This design was run with a modified .lib file in place of the original IHP SG13G2 PDK's. Gate delays, capacitances and power were changed (see the excerpt below), so these are not the results of the original IHP SG13G2. The PDK's .lef, .gds and wire RC files are unchanged.

## src/rtl/br_cond_dispatch.sv

```systemverilog
`default_nettype none
// ============================================================================
// Module   : br_cond_dispatch
// Purpose  : Consumer end of the compare-result path. Accepts a 1-bit compare
//            result over a valid/ready handshake and dispatches a start to
//            exactly one of two successor block controllers (true / false
//            target), implementing conditional-branch semantics. Keeps
//            saturating per-direction dispatch counters.
// Ports    : clk_i, reset_i        - clock, synchronous active-high reset
//            enable_i              - predecessor block active (gates accept)
//            cond_valid_i, cond_i  - compare result in, 1 = true target
//            cond_ready_o          - branch can accept a condition
//            succ_t_start_o/_ready_i - start handshake to true target
//            succ_f_start_o/_ready_i - start handshake to false target
//            busy_o                - a decision is held, not yet dispatched
//            last_taken_o          - direction of last dispatched branch
//            taken_cnt_o, not_taken_cnt_o - saturating dispatch counters
// Revision : 1.0 - initial release
// ============================================================================
module br_cond_dispatch #(
  parameter bit          ParamUnconditional = 1'b0,
  parameter int unsigned ParamCntWidth      = 16
) (
  input  logic                     clk_i,
  input  logic                     reset_i,
  input  logic                     enable_i,
  input  logic                     cond_valid_i,
  input  logic                     cond_i,
  output logic                     cond_ready_o,
  output logic                     succ_t_start_o,
  input  logic                     succ_t_ready_i,
  output logic                     succ_f_start_o,
  input  logic                     succ_f_ready_i,
  output logic                     busy_o,
  output logic                     last_taken_o,
  output logic [ParamCntWidth-1:0] taken_cnt_o,
  output logic [ParamCntWidth-1:0] not_taken_cnt_o
);

  typedef enum logic [0:0] {
    ST_IDLE  = 1'b0,
    ST_ISSUE = 1'b1
  } state_e;

  localparam logic [ParamCntWidth-1:0] CNT_MAX = '1;
  localparam logic [ParamCntWidth-1:0] CNT_ONE = ParamCntWidth'(1);

  state_e                   state_q, state_d;
  logic                     dec_q, dec_d;
  logic                     last_taken_q, last_taken_d;
  logic [ParamCntWidth-1:0] taken_cnt_q, taken_cnt_d;
  logic [ParamCntWidth-1:0] not_taken_cnt_q, not_taken_cnt_d;

  logic w_accept;
  logic w_handshake;

  // Reset is folded into ready so nothing is accepted on a reset cycle.
  assign cond_ready_o = (state_q == ST_IDLE) && enable_i && !reset_i;
  assign w_accept     = cond_valid_i && cond_ready_o;

  // Only the selected target's ready completes the dispatch.
  assign w_handshake  = (state_q == ST_ISSUE) &&
                        (dec_q ? succ_t_ready_i : succ_f_ready_i);

  always_comb begin
    state_d         = state_q;
    dec_d           = dec_q;
    last_taken_d    = last_taken_q;
    taken_cnt_d     = taken_cnt_q;
    not_taken_cnt_d = not_taken_cnt_q;

    case (state_q)
      ST_IDLE: begin
        if (w_accept) begin
          dec_d   = ParamUnconditional ? 1'b1 : cond_i;
          state_d = ST_ISSUE;
        end
      end
      ST_ISSUE: begin
        // enable_i is deliberately not consulted: an issued start always runs
        // to its handshake.
        if (w_handshake) begin
          last_taken_d = dec_q;
          if (dec_q) begin
            if (taken_cnt_q != CNT_MAX) taken_cnt_d = taken_cnt_q + CNT_ONE;
          end else begin
            if (not_taken_cnt_q != CNT_MAX) not_taken_cnt_d = not_taken_cnt_q + CNT_ONE;
          end
          state_d = ST_IDLE;
        end
      end
      default: state_d = ST_IDLE;
    endcase
  end

  always_ff @(posedge clk_i) begin
    if (reset_i) begin
      state_q         <= ST_IDLE;
      dec_q           <= 1'b0;
      last_taken_q    <= 1'b0;
      taken_cnt_q     <= '0;
      not_taken_cnt_q <= '0;
    end else begin
      state_q         <= state_d;
      dec_q           <= dec_d;
      last_taken_q    <= last_taken_d;
      taken_cnt_q     <= taken_cnt_d;
      not_taken_cnt_q <= not_taken_cnt_d;
    end
  end

  // Starts are pure functions of registered state, so they are glitch-free
  // and mutually exclusive by construction.
  assign busy_o          = (state_q == ST_ISSUE);
  assign succ_t_start_o  = (state_q == ST_ISSUE) &&  dec_q;
  assign succ_f_start_o  = (state_q == ST_ISSUE) && !dec_q;
  assign last_taken_o    = last_taken_q;
  assign taken_cnt_o     = taken_cnt_q;
  assign not_taken_cnt_o = not_taken_cnt_q;

endmodule
`default_nettype wire
```

## config.mk

```make
export PLATFORM = ihp-sg13g2
export DESIGN_NAME = br_cond_dispatch
export DESIGN_NICKNAME = d
export VERILOG_FILES = /design/src/rtl/br_cond_dispatch.sv
export SDC_FILE = /design/constraint.sdc
export NUM_CORES = 1
export LEC_CHECK = 0
export BUFFER_PORTS_ARGS = -buffer_cell sg13g2_buf_2
export CORE_MARGIN = 25
export CORE_UTILIZATION = 50
export CTS_CLUSTER_DIAMETER = 200
export DETAILED_ROUTE_END_ITERATION = 12
export LIB_FILES = /design/modified/sg13g2_stdcell_typ_1p20V_25C.lib
export PLACE_DENSITY_LB_ADDON = 0.12
export SLEW_MARGIN = 20
export SYNTH_ARGS = -nofsm -noshare
export SYNTH_HDL_FRONTEND = slang
export SYNTH_SLANG_ARGS = --single-unit
```

## constraint.sdc

```tcl
create_clock -name clk_i -period 1.7 [get_ports clk_i]
set_clock_uncertainty 0.05 [all_clocks]
set_input_delay 0 -clock clk_i [delete_from_list [all_inputs] [get_ports clk_i]]
set_output_delay 0 -clock clk_i [all_outputs]
set_load 0.01 [all_outputs]
```

## ihp-sg13g2_excerpts/config.mk

```make
# Some lines of ihp-sg13g2/config.mk
# A value set with ?= is a default, which the design's own settings replace.
export DONT_USE_CELLS += \
sg13g2_lgcp_1 \
sg13g2_sighold \
sg13g2_slgcp_1 \
sg13g2_dfrbp_2
export MIN_ROUTING_LAYER    ?= Metal2
export MAX_ROUTING_LAYER    ?= Metal5
```

## ihp-sg13g2_excerpts/tech.lef

```lef
# Some lines of ihp-sg13g2/lef/sg13g2_tech.lef
LAYER Metal2
  TYPE ROUTING ;
  DIRECTION VERTICAL ;
  PITCH 0.48 ;
  WIDTH 0.20 ;
END Metal2
LAYER Metal3
  TYPE ROUTING ;
  DIRECTION HORIZONTAL ;
  PITCH 0.42 ;
  WIDTH 0.20 ;
END Metal3
LAYER Metal4
  TYPE ROUTING ;
  DIRECTION VERTICAL ;
  PITCH 0.48 ;
  WIDTH 0.20 ;
END Metal4
LAYER Metal5
  TYPE ROUTING ;
  DIRECTION HORIZONTAL ;
  PITCH 0.42 ;
  WIDTH 0.20 ;
END Metal5
# Some lines of ihp-sg13g2/lef/sg13g2_stdcell.lef
SITE CoreSite
  CLASS CORE ;
  SIZE 0.48 BY 3.78 ;
END CoreSite
```

## ihp-sg13g2_excerpts/setRC.tcl

```tcl
# Some lines of ihp-sg13g2/setRC.tcl
# Resistance in kohm and capacitance in pF, per um of wire. Final timing uses extracted values instead.
set_layer_rc -layer Metal2 -resistance 2.53519E-03 -capacitance 1.69121E-04
set_layer_rc -layer Metal3 -resistance 1.54329E-03 -capacitance 1.82832E-04
set_layer_rc -layer Metal4 -resistance 6.31424E-04 -capacitance 1.66454E-04
set_layer_rc -layer Metal5 -resistance 6.84051E-04 -capacitance 8.57431E-05
set_wire_rc -signal -resistance 2.07259E-03 -capacitance 1.73072E-04
set_wire_rc -clock -resistance 2.48603E-03 -capacitance 1.44812E-04
```

## ihp-sg13g2_excerpts/modified/cells.lib

```liberty
/* modified .lib: these are not the original PDK's values */
/* An excerpt, not the whole library; the values are the modified ones that the flow read. It holds,
   for a selection of cell families, the type with the most instances after synthesis of the first
   run. Some cells of the worst setup path after layout of the first run are included. Delay tables
   are given for some arcs of that path, cut to the rows and columns near its slews and loads. Of an
   arc's conditions, only those that set its delay on the path are kept. The other tables are
   samples, cut to their first index points. Everything else is left out. */
/* /design/modified/sg13g2_stdcell_typ_1p20V_25C.lib (modified) */
library (sg13g2_stdcell_typ_1p20V_25C) {
  delay_model : table_lookup;
  capacitive_load_unit (1,pf);
  leakage_power_unit : "1pW";
  time_unit : "1ns";
  voltage_unit : "1V";
  nom_voltage : 1.2;
  power_lut_template (POWER_7x7ds1) {
    variable_1 : input_transition_time;
    variable_2 : total_output_net_capacitance;
  }
  lu_table_template (TIMING_DELAY_7x7ds1) {
    variable_1 : input_net_transition;
    variable_2 : total_output_net_capacitance;
  }
  power_lut_template (passive_POWER_7x1ds1) {
    variable_1 : input_transition_time;
  }
  cell (sg13g2_a21oi_1) {
    area : 9.072;
    cell_leakage_power : 49.2251;
    pin (Y) {
      direction : "output";
      function : "!((A1*A2)+B1)";
      max_capacitance : 0.3;
      timing () {
        related_pin : "A1";
        timing_sense : negative_unate;
        timing_type : combinational;
        cell_rise (TIMING_DELAY_7x7ds1) {
          index_1 ("0.0186, 0.0966");
          index_2 ("0.001, 0.0234, 0.039");
          values ( \
            "0.0619215, 0.235888, 0.354732", \
            "0.0958951, 0.278734, 0.398137" \
          );
        }
      }
      internal_power () {
        related_pin : "B1";
        rise_power (POWER_7x7ds1) {
          index_1 ("0.0186, 0.0966, 0.174");
          index_2 ("0.001, 0.0234");
          values ( \
            "0.00348355, 0.00417859", \
            "0.00339122, 0.00379202", \
            "0.00363043, 0.00367311" \
          );
        }
      }
    }
    pin (A1) {
      direction : "input";
      capacitance : 0.00325503;
    }
    pin (A2) {
      direction : "input";
      capacitance : 0.00329345;
    }
    pin (B1) {
      direction : "input";
      capacitance : 0.00310855;
    }
  }
  cell (sg13g2_and4_1) {
    area : 14.5152;
    cell_leakage_power : 62.2827;
    pin (X) {
      direction : "output";
      function : "(A*B*C*D)";
      max_capacitance : 0.3;
      timing () {
        related_pin : "A";
        timing_sense : positive_unate;
        timing_type : combinational;
        cell_rise (TIMING_DELAY_7x7ds1) {
          index_1 ("0.0186, 0.0966");
          index_2 ("0.001, 0.0234");
          values ( \
            "0.196845, 0.340204", \
            "0.248878, 0.393424" \
          );
        }
      }
    }
    pin (A) {
      direction : "input";
      capacitance : 0.00253565;
    }
    pin (B) {
      direction : "input";
      capacitance : 0.0026705;
    }
    pin (C) {
      direction : "input";
      capacitance : 0.00266557;
    }
    pin (D) {
      direction : "input";
      capacitance : 0.00267409;
    }
  }
  cell (sg13g2_buf_1) {
    area : 7.2576;
    cell_leakage_power : 79.4282;
    pin (X) {
      direction : "output";
      function : "A";
      max_capacitance : 0.3;
      timing () {
        related_pin : "A";
        timing_sense : positive_unate;
        timing_type : combinational;
        cell_rise (TIMING_DELAY_7x7ds1) {
          index_1 ("0.0186, 0.0966, 0.174");
          index_2 ("0.001, 0.0234");
          values ( \
            "0.0825035, 0.191423", \
            "0.137737, 0.247718", \
            "0.172288, 0.283493" \
          );
        }
      }
    }
    pin (A) {
      direction : "input";
      capacitance : 0.00205968;
    }
  }
  cell (sg13g2_dfrbpq_1) {
    area : 48.9888;
    cell_leakage_power : 250.153;
    pin (Q) {
      direction : "output";
      function : "IQ";
      max_capacitance : 0.3;
      timing () {
        related_pin : "CLK";
        timing_sense : non_unate;
        timing_type : rising_edge;
        cell_rise (TIMING_DELAY_7x7ds1) {
          index_1 ("0.0186, 0.0966, 0.174");
          index_2 ("0.001, 0.0234");
          values ( \
            "0.182885, 0.259221", \
            "0.226843, 0.303851", \
            "0.256876, 0.333742" \
          );
        }
      }
    }
    pin (CLK) {
      direction : "input";
      capacitance : 0.00216035;
      internal_power () {
        rise_power (passive_POWER_7x1ds1) {
          index_1 ("0.0186, 0.0966");
          values ( \
            "0.0106049, 0.0102341" \
          );
        }
      }
    }
    pin (D) {
      direction : "input";
      capacitance : 0.0011073;
    }
    pin (RESET_B) {
      direction : "input";
      capacitance : 0.00396759;
    }
    ff (IQ,IQN) {
      clear : "RESET_B'";
      clocked_on : "CLK";
      next_state : "D";
    }
  }
  cell (sg13g2_inv_1) {
    area : 5.4432;
    cell_leakage_power : 38.432;
    pin (Y) {
      direction : "output";
      function : "!(A)";
      max_capacitance : 0.3;
      timing () {
        related_pin : "A";
        timing_sense : negative_unate;
        timing_type : combinational;
        cell_rise (TIMING_DELAY_7x7ds1) {
          index_1 ("0.0186, 0.0966, 0.174");
          index_2 ("0.001, 0.0234");
          values ( \
            "0.0232381, 0.0959335", \
            "0.0450117, 0.143938", \
            "0.055889, 0.181964" \
          );
        }
      }
    }
    pin (A) {
      direction : "input";
      capacitance : 0.00295347;
    }
  }
  cell (sg13g2_mux2_1) {
    area : 18.144;
    cell_leakage_power : 201.998;
    pin (X) {
      direction : "output";
      function : "(!S*A0)+(S*A1)";
      max_capacitance : 0.3;
      timing () {
        related_pin : "S";
        timing_sense : negative_unate;
        timing_type : combinational;
        when : "(A0 * !A1)";
        cell_fall (TIMING_DELAY_7x7ds1) {
          index_1 ("0.174, 0.3294, 0.6408");
          index_2 ("0.001, 0.0234, 0.039");
          values ( \
            "0.33435, 0.448335, 0.511303", \
            "0.387143, 0.50129, 0.564086", \
            "0.464361, 0.57855, 0.64151" \
          );
        }
      }
      internal_power () {
        related_pin : "S";
        rise_power (POWER_7x7ds1) {
          index_1 ("0.0186, 0.0966, 0.174");
          index_2 ("0.001, 0.0234, 0.039");
          values ( \
            "0.0104383, 0.010876, 0.0109076", \
            "0.0103332, 0.0107487, 0.0108159", \
            "0.0102974, 0.0106314, 0.0107023" \
          );
        }
      }
    }
    pin (A0) {
      direction : "input";
      capacitance : 0.00247469;
    }
    pin (A1) {
      direction : "input";
      capacitance : 0.0025673;
    }
    pin (S) {
      direction : "input";
      capacitance : 0.00449478;
    }
  }
  cell (sg13g2_nand3_1) {
    area : 9.072;
    pin (Y) {
      direction : "output";
      function : "!(A*B*C)";
      max_capacitance : 0.3;
      timing () {
        related_pin : "C";
        timing_sense : negative_unate;
        timing_type : combinational;
        cell_fall (TIMING_DELAY_7x7ds1) {
          index_1 ("0.0186, 0.0966");
          index_2 ("0.001, 0.0234, 0.039");
          values ( \
            "0.0725819, 0.244492, 0.362513", \
            "0.105274, 0.284179, 0.402833" \
          );
        }
      }
    }
    pin (A) {
      direction : "input";
      capacitance : 0.00296616;
    }
    pin (B) {
      direction : "input";
      capacitance : 0.00309977;
    }
    pin (C) {
      direction : "input";
      capacitance : 0.00306855;
    }
  }
  cell (sg13g2_nand4_1) {
    area : 10.8864;
    cell_leakage_power : 44.8702;
    pin (Y) {
      direction : "output";
      function : "!(A*B*C*D)";
      max_capacitance : 0.3;
    }
    pin (A) {
      direction : "input";
      capacitance : 0.00295716;
    }
    pin (B) {
      direction : "input";
      capacitance : 0.00310065;
    }
    pin (C) {
      direction : "input";
      capacitance : 0.00311994;
    }
    pin (D) {
      direction : "input";
      capacitance : 0.00308932;
    }
  }
  cell (sg13g2_nor2_1) {
    area : 7.2576;
    cell_leakage_power : 33.1694;
    pin (Y) {
      direction : "output";
      function : "!(A+B)";
      max_capacitance : 0.3;
    }
    pin (A) {
      direction : "input";
      capacitance : 0.0026758;
    }
    pin (B) {
      direction : "input";
      capacitance : 0.00256877;
    }
  }
  cell (sg13g2_nor4_2) {
    area : 21.7728;
    pin (Y) {
      direction : "output";
      function : "!(A+B+C+D)";
      max_capacitance : 0.6;
      timing () {
        related_pin : "B";
        timing_sense : negative_unate;
        timing_type : combinational;
        cell_rise (TIMING_DELAY_7x7ds1) {
          index_1 ("0.174, 0.3294");
          index_2 ("0.001, 0.0468");
          values ( \
            "0.204632, 0.592216", \
            "0.236028, 0.647782" \
          );
        }
      }
    }
    pin (A) {
      direction : "input";
      capacitance : 0.00506781;
    }
    pin (B) {
      direction : "input";
      capacitance : 0.0050311;
    }
    pin (C) {
      direction : "input";
      capacitance : 0.00499141;
    }
    pin (D) {
      direction : "input";
      capacitance : 0.00486989;
    }
  }
  cell (sg13g2_o21ai_1) {
    area : 9.072;
    cell_leakage_power : 96.2464;
    pin (Y) {
      direction : "output";
      function : "!((A1+A2)*B1)";
      max_capacitance : 0.3;
      timing () {
        related_pin : "A1";
        timing_sense : negative_unate;
        timing_type : combinational;
        cell_rise (TIMING_DELAY_7x7ds1) {
          index_1 ("0.0186, 0.0966");
          index_2 ("0.001, 0.0234, 0.039");
          values ( \
            "0.0768677, 0.257171, 0.380632", \
            "0.109651, 0.294437, 0.418223" \
          );
        }
      }
    }
    pin (A1) {
      direction : "input";
      capacitance : 0.00279839;
    }
    pin (A2) {
      direction : "input";
      capacitance : 0.0027727;
    }
    pin (B1) {
      direction : "input";
      capacitance : 0.00266399;
    }
  }
  cell (sg13g2_or3_2) {
    area : 14.5152;
    pin (X) {
      direction : "output";
      function : "(A+B+C)";
      max_capacitance : 0.6;
      timing () {
        related_pin : "A";
        timing_sense : positive_unate;
        timing_type : combinational;
        cell_fall (TIMING_DELAY_7x7ds1) {
          index_1 ("0.0966, 0.174, 0.3294");
          index_2 ("0.001, 0.0468");
          values ( \
            "0.357665, 0.525671", \
            "0.395063, 0.563684", \
            "0.45421, 0.627593" \
          );
        }
      }
    }
    pin (A) {
      direction : "input";
      capacitance : 0.00219784;
    }
    pin (B) {
      direction : "input";
      capacitance : 0.00214331;
    }
    pin (C) {
      direction : "input";
      capacitance : 0.0020372;
    }
  }
  cell (sg13g2_or4_1) {
    area : 14.5152;
    cell_leakage_power : 89.3585;
    pin (X) {
      direction : "output";
      function : "(A+B+C+D)";
      max_capacitance : 0.3;
    }
    pin (A) {
      direction : "input";
      capacitance : 0.00219967;
    }
    pin (B) {
      direction : "input";
      capacitance : 0.00212258;
    }
    pin (C) {
      direction : "input";
      capacitance : 0.00209473;
    }
    pin (D) {
      direction : "input";
      capacitance : 0.00202495;
    }
  }
  cell (sg13g2_tiehi) {
    area : 7.2576;
    cell_leakage_power : 39.4849;
    pin (L_HI) {
      direction : "output";
      function : "1";
    }
  }
}
```

The following results are with the modified .lib, not the original.
# The excerpt's cells in the synthesized netlist of the first run
# synth_cells_by_type
lib_cell	n	area_um2
dfrbpq_1	35	1714.6
a21oi_1	25	226.8
nor2_1	19	137.9
inv_1	15	81.6
nand4_1	14	152.4
nand3_1	13	117.9
o21ai_1	13	117.9
mux2_1	9	163.3
buf_1	7	50.8
and4_1	6	87.1
nor4_2	2	43.5
or4_1	1	14.5
tiehi	1	7.3
other types (14)	60	602.4
total	220	3518.1

# Worst setup path after layout of the first run, arc by arc
# Extracted parasitics: loads include the wires, and delays are computed at the effective capacitance, not at the whole load.
# layout_launch
path_kind	register to register
launch_clock_arrival_ns	0.4016
# layout_arcs
lib_cell	arc	edge_in_out	wire_delay_in_ns	in_slew_ns	fanout	load_pF	arc_delay_ns	t_out_ns
dfrbpq_1	CLK -> Q	rise -> rise	0.0000	0.0719	2	0.0070	0.2336	0.6352
nand3_1	C -> Y	rise -> fall	0.0000	0.0456	2	0.0105	0.1576	0.7929
or3_2	A -> X	fall -> fall	0.0002	0.1384	6	0.0404	0.5218	1.3148
nor4_2	B -> Y	fall -> rise	0.0014	0.1914	1	0.0075	0.2635	1.5798
mux2_1	S -> X	rise -> fall	0.0001	0.2053	1	0.0025	0.3528	1.9326
# layout_capture
arrival_ns	1.9326
required_time_ns	1.9104
slack_ns	-0.0222

The following results are with the modified .lib, not the original.
==> flow_metrics.env, run 1 <==
export IMPL_post_route_period_util=1.01
export IMPL_top_level_ports=44
export IMPL_max_slew_margin=0.856
export IMPL_hold_path_depth=5
export IMPL_period_minus_slack_ns=1.72
export IMPL_mostFrequentLayoutCell="buf_2"
export IMPL_multiInputGateArea_um2=1740
export IMPL_hold_path_endpoint="taken_cnt_o[14]"
export IMPL_antenna_cells_inserted=0
export IMPL_yosys_area_top_type_share=0.487
export IMPL_cts_max_path_buffers=2
export IMPL_place_port_buffers=43
export IMPL_dr_pass1_iters=4
export IMPL_synth_sequential_area_ratio=0.487
export IMPL_dr_wl_metal4_um=251
export IMPL_globalRoute_totalOverflow=0
export IMPL_vias_per_cell=5.65
export IMPL_cp_data_arrival_time_ns=1.93
export IMPL_critPathSlowestCell="or3_2"
export IMPL_vias=2068
export IMPL_routedWlPerCell_um=22.4
export IMPL_timing_critical_path_from_type="register"
export IMPL_drt_wl_total_um=8190
export IMPL_layout_area_seq_um2=1720
export IMPL_grt_pass1_vias=1958
export IMPL_max_freq_mhz=581
export IMPL_largest_cells_by_area_after_synthesis="dfrbpq_1, a21oi_1, mux2_1"
export IMPL_critical_path_n_buffers_inverters=0
export IMPL_r2r_end="not_taken_cnt_o[12]"
export IMPL_yosysWarnings=1
export IMPL_leakagePower_nw=80.9
export IMPL_tap_cells=0
export IMPL_clock_tree_root_cell="buf_4"
export IMPL_critical_path_max_fanout=6
export IMPL_areaGrowthSynthToFinish_pct=41.1
export IMPL_grt_antenna_before_repair=0
export IMPL_route_metal3_wl_um=3500
export IMPL_combinationalPowerShare=0.046
export IMPL_failed_checks="setup timing"
export IMPL_synth_seq_cells=35
export IMPL_wire_length_of_the_first_global_routing_pass_um=12500
export IMPL_power_frac_clock=0.308
export IMPL_min_from="succ_t_ready_i"
export IMPL_r2r_start="not_taken_cnt_o[0]"
export IMPL_net_switching_power_mw=0.226
export IMPL_p_sw_frac=0.137
export IMPL_max_cap_viol=0
export IMPL_floorplan_die_area_um2=17900
export IMPL_drt_drc_violations_left=0
export IMPL_rsz0062_at_grt="true"
export IMPL_setup_violations=3
export IMPL_initial_utilization=0.534
export IMPL_detailed_place_hpwl_um=6090
export IMPL_htree_num_levels=3
export IMPL_cp_data_required_time_ns=1.91
export IMPL_wirelength_metal2_um=4430
export IMPL_yosys_cell_types_count=27
export IMPL_worstSetupEndpointType="register"
export IMPL_clock_tree_from_tritoncts="built"
export IMPL_crit_family="simple AND/OR/NAND/NOR gates"
export IMPL_placement_rows=21
export IMPL_groute_usage_overall=0.0634
export IMPL_worst_path_largest_cell_delay_ns=0.52
export IMPL_synth_cells=220
export IMPL_finalWeightedCongestion=0.501
export IMPL_cp_cell_sequence="nand3_1, or3_2, nor4_2, mux2_1"
export IMPL_post_route_util=0.753
export IMPL_power_density_of_the_placed_cells_nw_per_um2=333
export IMPL_setup_ws_ns=-0.0222
export IMPL_timing_worst_setup_path_type="register to register"
export IMPL_tritoncts_num_buffers=9
export IMPL_timing_final_max_slew_violations=0
export IMPL_finish_net_count=370
export IMPL_drt_antenna_violating_nets=0
export IMPL_worstHoldPathType="input pin to register"
export IMPL_post_synth_cell_area_avg_um2=16.0
export IMPL_fp_coreArea_um2=6590
export IMPL_synth_top_cell_by_area="dfrbpq_1"
export IMPL_layout_filler_cells=317
export IMPL_final_layout_size_suffix_gt1_frac=0.246
export IMPL_final_hold_violation_count=0
export IMPL_worst_ir_drop_vdd_mv=1.61
export IMPL_clk_pin_slew_ns=0.07
export IMPL_fin_tns_setup_ns=-0.0528
export IMPL_run_status="complete, but fails checks"
export IMPL_reg2reg_setup_slack_ns=-0.02
export IMPL_final_cell_mix="buf_2, buf_1, tiehi"
export IMPL_fanout_violations=0
export IMPL_worst_skew_pair_late_latency_ns=0.40
export IMPL_cell_area_after_synthesis_um2=3520
export IMPL_p_int_mw=1.43
export IMPL_seqPwrFrac=0.646
export IMPL_chipHeight_um=134
export IMPL_placement_cell_area_um2=4410
export IMPL_grt_max_degree=9
export IMPL_tightestPinTransition_ns=0.362
export IMPL_clock_sinks=35
export IMPL_postLayoutCellArea_um2=4960
export IMPL_die_width_um=134
export IMPL_drt_first_iter_violations=140
export IMPL_r2r_worst_path_cells=4
==> Yosys cell counts (all sizes together) <==
master / instances
dfrbpq: 35
a21oi: 25
nor2: 19
inv: 15
nand4: 14
nand3: 13
nor2b: 13
nor3: 13
o21ai: 13
nand2: 11
buf: 10
mux2: 9
nor4: 7
and4: 6
a221oi: 4
and2: 4
nand3b: 3
a21o: 1
and3: 1
or2: 1
or3: 1
or4: 1
tiehi: 1
==> stage by stage <==
step / setup slack, ns / total power, mW / std cells / hold WS, ns
final: -0.0222 / 1.65 / 366 / 0.107
after global routing: -0.138 / 1.71 / 366 / 0.107
after floorplan: -0.0349 / 1.12 / 254 / 0.0470
after CTS: -0.00675 / 1.65 / 356 / 0.101
after global placement: 0.0164 / 1.14 / 330 / 0.216
after detailed placement: -0.0642 / 1.14 / 330 / 0.244
==> registers in the layout, indices dropped and copies added (netlist names) <==
register,count
last_taken_o,1
taken_cnt_o,16
not_taken_cnt_o,16
dec_q,1
busy_o,1
==> worst min-delay path: cells and delay by family <==
family | cells | cell delay (ns)
compound gates | 1 | 0.10
simple gates | 3 | 0.27
buf+inv | 1 | 0.13
==> cell type report <==
type,instances,area share
Multi-Input combinational cell,159,0.350
Tie cell,35,0.0512
Timing Repair Buffer,108,0.200
Inverter,15,0.0165
Clock buffer,14,0.0355
Sequential cell,35,0.347
==> power by group through the flow <==
stage / Combinational (mW) / Sequential, mW / Clock [mW]
finish: 0.0763 / 1.07 / 0.509
global route: 0.0845 / 1.06 / 0.558
CTS: 0.0705 / 1.07 / 0.517
detailed placement: 0.0567 / 1.09 / 0
global placement: 0.0562 / 1.09 / 0
floorplan: 0.0327 / 1.09 / 0
==> kinds of logic after synthesis <==
group | synth area share
AO/OA/AOI/OAI | 0.118
multiplexers | 0.0464
AND/OR/NAND/NOR | 0.298
buffers and inverters | 0.0485
flip-flops | 0.487
other | 0.00206
==> worst max-delay path by stage <==
stage,start,to,slack [ns],cells past startpoint
detailed placement,dec_q,not_taken_cnt_o[11],-0.06,4
finish,not_taken_cnt_o[0],not_taken_cnt_o[12],-0.02,4
floorplan,not_taken_cnt_o[0],not_taken_cnt_o[11],-0.03,5
global placement,not_taken_cnt_o[3],not_taken_cnt_o[8],0.02,4
global route,taken_cnt_o[7],taken_cnt_o[13],-0.14,4
CTS,taken_cnt_o[5],taken_cnt_o[13],-0.007,4
==> routing by layer <==
metal / GRT usage / vias to the layer above / share of wire
Metal1: - / 1077 / -
Metal2: 0.166 / 932 / 0.54
Metal3: 0.0957 / 59 / 0.43
Metal4: 0 / 0 / 0.031
Metal5: 0 / - / 0
==> timing repair <==
item	CTS	global route
hold endpoints to repair	5	0
pin swaps	7	24
resized for setup	7	20
setup buffers	6	10
hold buffers	6	0
setup endpoints to repair	7	29
(Power assumes the default switching activity.)
==> inputs of run 2 (changes only) <==
ABC_AREA = 1   (was not set)
The following results are with the modified .lib, not the original.
==> run 2 against run 1 <==
- the run still ends with setup timing unresolved
- die area fell by 0.29%
- routed wire length fell by 13%
- synthesized area fell by 0.46%
- non-clock buffer count fell by 1
- first-iteration DRC count fell by 40%
- final area rose by 0.51%
- register-to-register slack got worse by 0.53 ns
- setup slack got worse by 0.53 ns
- largest power group unchanged
==> flow_metrics.env, run 2 <==
export IMPL_run_status="complete, but fails checks"
export IMPL_clock_tree_root_cell="buf_4"
export IMPL_power_density_of_the_placed_cells_nw_per_um2=341
export IMPL_max_slew_margin=0.847
export IMPL_clock_sinks=35
export IMPL_p_sw_frac=0.137
export IMPL_net_switching_power_mw=0.233
export IMPL_max_cap_viol=0
export IMPL_fp_coreArea_um2=6590
export IMPL_wire_length_of_the_first_global_routing_pass_um=11000
export IMPL_reg2reg_setup_slack_ns=-0.55
export IMPL_drt_antenna_violating_nets=0
export IMPL_tritoncts_num_buffers=9
export IMPL_critical_path_max_fanout=8
export IMPL_dr_pass1_iters=4
export IMPL_synth_ff_type="dfrbpq_1"
export IMPL_globalRoute_totalOverflow=0
export IMPL_drt_drc_violations_left=0
export IMPL_seqPwrFrac=0.636
export IMPL_power_mw=1.70
export IMPL_rsz0062_at_grt="true"
export IMPL_tap_cells=0
export IMPL_htree_num_levels=3
export IMPL_timing_worst_setup_path_type="register to register"
export IMPL_place_port_buffers=43
export IMPL_grt_max_degree=9
export IMPL_drt_first_iter_violations=84
export IMPL_clock_tree_from_tritoncts="built"
export IMPL_worstSetupEndpointType="register"
export IMPL_chipHeight_um=134
export IMPL_setup_violations=32
export IMPL_initial_utilization=0.531
export IMPL_yosysWarnings=1
export IMPL_cp_data_required_time_ns=1.89
export IMPL_critPathSlowestCell="dfrbpq_2"
export IMPL_placement_rows=21
export IMPL_largest_cells_by_area_after_synthesis="dfrbpq_1, nor2_1, xnor2_1"
export IMPL_final_cells=375
export IMPL_detailed_place_hpwl_um=5370
export IMPL_worstHoldPathType="input pin to register"
export IMPL_final_layout_size_suffix_gt1_frac=0.309
export IMPL_yosys_area_top_type_share=0.490
export IMPL_worst_skew_pair_late_latency_ns=0.40
export IMPL_placed_cells_incl_taps=347
export IMPL_antenna_cells_inserted=0
export IMPL_post_synth_cell_area_avg_um2=15.6
export IMPL_final_cell_mix="buf_1, buf_2, tiehi"
export IMPL_cp_cell_sequence="nand2_2, nor3_2, nand4_1, nor3_2, nand4_1, nor2b_2, nand4_1, nand2_2, buf_8, o21ai_1, nor2_1"
export IMPL_mostFrequentLayoutCell="buf_1"
export IMPL_grt_pass1_vias=1869
export IMPL_synthMostInstantiatedCell="nor2_1"
export IMPL_max_freq_mhz=444
export IMPL_timing_critical_path_from_type="register"
export IMPL_power_frac_clock=0.304
export IMPL_vias=1809
export IMPL_final_hold_violation_count=0
export IMPL_synth_sequential_area_ratio=0.490
export IMPL_drt_wl_total_um=7080
export IMPL_path_common_cell="nand4_1"
export IMPL_setup_ws_ns=-0.552
export IMPL_synth_top_cell_by_area="dfrbpq_1"
export IMPL_worst_ir_drop_vdd_mv=5.96
export IMPL_synth_seq_cells=35
export IMPL_yosys_cell_types_count=22
export IMPL_cp_data_arrival_time_ns=2.44
export IMPL_finalWeightedCongestion=0.534
export IMPL_cell_area_after_synthesis_um2=3500
export IMPL_finish_net_count=377
export IMPL_die_width_um=134
export IMPL_tightestPinTransition_ns=0.384
export IMPL_failed_checks="setup timing"
export IMPL_grt_antenna_before_repair=0
export IMPL_p_int_mw=1.47
export IMPL_combinationalPowerShare=0.061
export IMPL_groute_usage_overall=0.0554
export IMPL_areaGrowthSynthToFinish_pct=42.4
export IMPL_top_level_ports=44
export IMPL_synth_cells=224
export IMPL_floorplan_die_area_um2=17900
export IMPL_clk_pin_slew_ns=0.07
export IMPL_fanout_violations=0
export IMPL_period_minus_slack_ns=2.25
export IMPL_post_route_period_util=1.32
export IMPL_vias_per_cell=4.82
export IMPL_leakagePower_nw=84.0
export IMPL_cts_max_path_buffers=2
export IMPL_timing_final_max_slew_violations=0
export IMPL_routedWlPerCell_um=18.9
export IMPL_synthTopCellsByCount="nor2_1, dfrbpq_1, o21ai_1"
export IMPL_worst_path_largest_cell_delay_ns=0.24
-- run 2: cell types whose count changed in the layout (fill, tap and decap cells not counted), sizes merged, moves of 8 or more --
cell,before,now
xnor2,0,14
nand4,14,6
xor2,0,12
nor2,19,41
a21oi,25,16
nor3,13,4
o21ai,13,22
nand2,11,24
mux2,9,0
-- run 2: critical path: cells and delay by family (launching register included) --
family	cells	cell delay (ns)
compound gates	1	0.09
buf+inv	1	0.21
flops	1	0.24
simple gates	9	1.51
-- run 2: cells by family (layout without fill, tap and decap cells) --
logic type | after synthesis | count (layout) | share of synthesized area
buffers and inverters | 24 | 141 | 0.0549
other | 1 | 35 | 0.00207
AND/OR/NAND/NOR | 99 | 99 | 0.244
flip-flops | 35 | 35 | 0.490
AO/OA/AOI/OAI | 39 | 39 | 0.102
XOR/XNOR | 26 | 26 | 0.108
-- run 2: per-layer routing --
metal	up-vias	wire, um	GRT usage
Metal3	20	2970	0.0853
Metal2	766	4020	0.143
Metal5	-	0	0
Metal4	0	90	0
Metal1	1023	-	-
-- run 2: worst paths after layout --
path | to | cells past startpoint | startpoint
max | taken_cnt_o[5] | 11 | taken_cnt_o[1]
min | dec_q | 4 | enable_i
max reg2reg | taken_cnt_o[5] | 11 | taken_cnt_o[1]
min reg2reg | dec_q | 2 | dec_q
-- run 2: through the flow --
step / util / worst slack [ns] / area [um2] / hold WS [ns] / TNS (ns)
after floorplan: - / -0.730 / 3760 / 0.108 / -19.96
after detailed placement: 0.688 / -0.439 / 4540 / 0.232 / -11.94
after CTS: 0.751 / -0.461 / 4950 / 0.0141 / -12.14
after global placement: 0.688 / -0.389 / 4540 / 0.234 / -8.37
after global routing: 0.757 / -0.808 / 4990 / 0.0240 / -20.20
final: 0.757 / -0.552 / 4990 / 0.0432 / -13.39
-- run 2: layout make-up --
type | instances | area [um2]
clock buffer | 16 | 191
fill | 303 | 1600
inverter | 18 | 109
multi-input combinational | 164 | 1710
sequential | 35 | 1730
tie | 35 | 254
timing repair buffer | 107 | 1000
-- run 2: power groups by stage --
stage	Combinational, mW	Sequential (mW)	Clock [mW]
2_1_floorplan	0.0450	1.11	0
3_3_place_gp	0.0858	1.10	0
3_5_place_dp	0.0869	1.10	0
4_1_cts	0.0995	1.08	0.529
5_1_grt	0.113	1.08	0.571
6_report	0.103	1.08	0.516
-- run 2: timing repair --
action	4_1_cts	5_1_grt
pin swaps	1	3
resized for setup	18	15
hold buffers	6	1
gates cloned	0	0
setup endpoints to repair	32	34
endpoints found under the hold margin	6	2
setup buffers	8	0
==> inputs of run 3 (changes only) <==
CORE_ASPECT_RATIO = 0.7   (was not set)
The following results are with the modified .lib, not the original.
==> run 3 against run 2 <==
- the run still ends with setup timing unresolved
- flip-flop and latch count stayed put
- hold slack better by 0.010 ns
- sequential share of layout area is 0.44 points lower
- sequential power hardly changed
- clock-buffer cell count stayed put
- core utilization is 0.87 points lower
- power is 0.76% higher
==> flow_metrics.env, run 3 (same netlist as run 2, synthesis figures left out) <==
export IMPL_final_hold_violation_count=0
export IMPL_tightestPinTransition_ns=0.397
export IMPL_globalRoute_totalOverflow=0
export IMPL_dr_pass1_iters=4
export IMPL_die_width_um=150
export IMPL_drt_wl_total_um=7410
export IMPL_post_route_period_util=1.28
export IMPL_worstHoldPathType="input pin to register"
export IMPL_detailed_place_hpwl_um=5380
export IMPL_wirelength_metal2_um=3940
export IMPL_antenna_cells_inserted=0
export IMPL_combinationalPowerShare=0.062
export IMPL_power_density_of_the_placed_cells_nw_per_um2=338
export IMPL_clock_tree_root_cell="buf_4"
export IMPL_max_slew_margin=0.842
export IMPL_initial_utilization=0.518
export IMPL_seqPwrFrac=0.631
export IMPL_floorplan_die_area_um2=18000
export IMPL_reg2reg_setup_slack_ns=-0.48
export IMPL_groute_usage_overall=0.0594
export IMPL_setup_ws_ns=-0.478
export IMPL_net_switching_power_mw=0.242
export IMPL_tritoncts_num_buffers=9
export IMPL_leakagePower_nw=88.8
export IMPL_critical_path_max_fanout=8
export IMPL_min_from="enable_i"
export IMPL_drt_antenna_violating_nets=0
export IMPL_dp_slack_ns=-0.449
export IMPL_grt_antenna_before_repair=0
export IMPL_cts_max_path_buffers=2
export IMPL_top_layer_used="Metal4"
export IMPL_run_status="complete, but fails checks"
export IMPL_worstSetupEndpointType="register"
export IMPL_place_port_buffers=43
export IMPL_routedWlPerCell_um=19.3
export IMPL_htree_num_levels=3
export IMPL_post_route_util=0.748
export IMPL_p_int_mw=1.47
export IMPL_failed_checks="setup timing"
export IMPL_timing_worst_setup_path_type="register to register"
export IMPL_areaGrowthSynthToFinish_pct=44.4
export IMPL_timing_final_max_slew_violations=0
export IMPL_r2r_worst_path_cells=11
export IMPL_wire_length_of_the_first_global_routing_pass_um=11700
export IMPL_setup_violations=32
export IMPL_drt_first_iter_violations=81
export IMPL_chipHeight_um=120
export IMPL_placement_rows=18
export IMPL_worst_skew_pair_late_latency_ns=0.40
export IMPL_top_level_ports=44
export IMPL_dr_wl_metal4_um=183
export IMPL_p_sw_frac=0.141
export IMPL_max_cap_viol=0
export IMPL_final_cell_mix="buf_1, buf_2, tiehi"
export IMPL_critPathSlowestCell="dfrbpq_2"
export IMPL_rsz0062_at_grt="true"
export IMPL_timing_critical_path_from_type="register"
export IMPL_cp_data_arrival_time_ns=2.38
export IMPL_fanout_violations=0
export IMPL_cp_data_required_time_ns=1.90
export IMPL_clock_sinks=35
export IMPL_vias=1851
export IMPL_startpoint_of_the_worst_setup_timing_path="taken_cnt_o[1]"
export IMPL_tap_cells=0
export IMPL_fp_coreArea_um2=6760
export IMPL_grt_pass1_vias=1906
export IMPL_path_common_cell="nand4_1"
export IMPL_route_metal3_wl_um=3290
export IMPL_r2r_start="taken_cnt_o[1]"
export IMPL_finalWeightedCongestion=0.530
export IMPL_finish_net_count=385
export IMPL_cp_cell_sequence="nand2_2, nor3_2, nand4_1, nor3_2, nand4_1, nor2b_2, nand4_1, nand2_2, buf_8, o21ai_1, nor2_1"
export IMPL_mostFrequentLayoutCell="buf_1"
export IMPL_period_minus_slack_ns=2.18
export IMPL_clock_tree_from_tritoncts="built"
export IMPL_worst_path_largest_cell_delay_ns=0.24
export IMPL_worst_ir_drop_vdd_mv=2.99
export IMPL_drt_drc_violations_left=0
export IMPL_final_layout_size_suffix_gt1_frac=0.287
export IMPL_power_frac_clock=0.307
export IMPL_max_freq_mhz=459
export IMPL_grt_max_degree=9
export IMPL_hold_path_depth=4
export IMPL_vias_per_cell=4.83
export IMPL_clk_pin_slew_ns=0.07
## run 3: cell count changes in the layout (fill, tap and decap cells not counted), moves of 2 or more
cell,delta
nand2_1,+3
a21oi_2,-2
buf_2,-2
nand2_2,-3
a21oi_1,+2
buf_1,+9
## run 3: worst paths after layout
path	endpoint
min reg2reg	not_taken_cnt_o[15]
min	busy_o
max	taken_cnt_o[3]
max reg2reg	taken_cnt_o[3]
## run 3: per-stage QoR
stage	cell area, um2	hold slack, ns	setup TNS [ns]	std cells	total power, mW
6_report	5060	0.0536	-13.39	383	1.71
5_1_grt	5060	0.0637	-21.55	383	1.77
4_1_cts	4960	0.00357	-12.56	379	1.72
3_5_place_dp	4520	0.200	-11.04	349	1.19
3_3_place_gp	4520	0.200	-9.88	349	1.19
2_1_floorplan	3760	0.108	-19.96	258	1.15
## run 3: power by group through the flow
stage	Combinational, mW	Sequential (mW)	Clock [mW]
after global routing	0.119	1.08	0.576
final	0.106	1.08	0.525
after global placement	0.0851	1.10	0
after floorplan	0.0450	1.11	0
after detailed placement	0.0861	1.10	0
after CTS	0.101	1.08	0.536
## run 3: worst max-delay path, delay by kind of cell, from the launching register on
family	cells	cell delay, ns
buffers and inverters	1	0.22
AND/OR/NAND/NOR	9	1.45
AO/OA/AOI/OAI	1	0.07
flip-flops	1	0.24
## run 3: per-layer routing
layer	global-route usage	vias up
Metal5	0	-
Metal4	0	0
Metal3	0.0953	26
Metal2	0.148	785
Metal1	-	1040
## run 3: cell type report
cell class / count / area (um2)
Clock buffer: 16 / 191
Fill cell: 320 / 1700
Inverter: 18 / 109
Multi-Input combinational cell: 164 / 1680
Sequential cell: 35 / 1730
Tie cell: 35 / 254
Timing Repair Buffer: 115 / 1100
## run 3: repair_timing
item | in CTS | in global routing
pin swaps | 3 | 5
gates resized for setup | 19 | 14
hold buffers | 5 | 0
setup buffers | 11 | 8
endpoints found under the setup margin | 32 | 32
hold endpoints to repair | 7 | 0
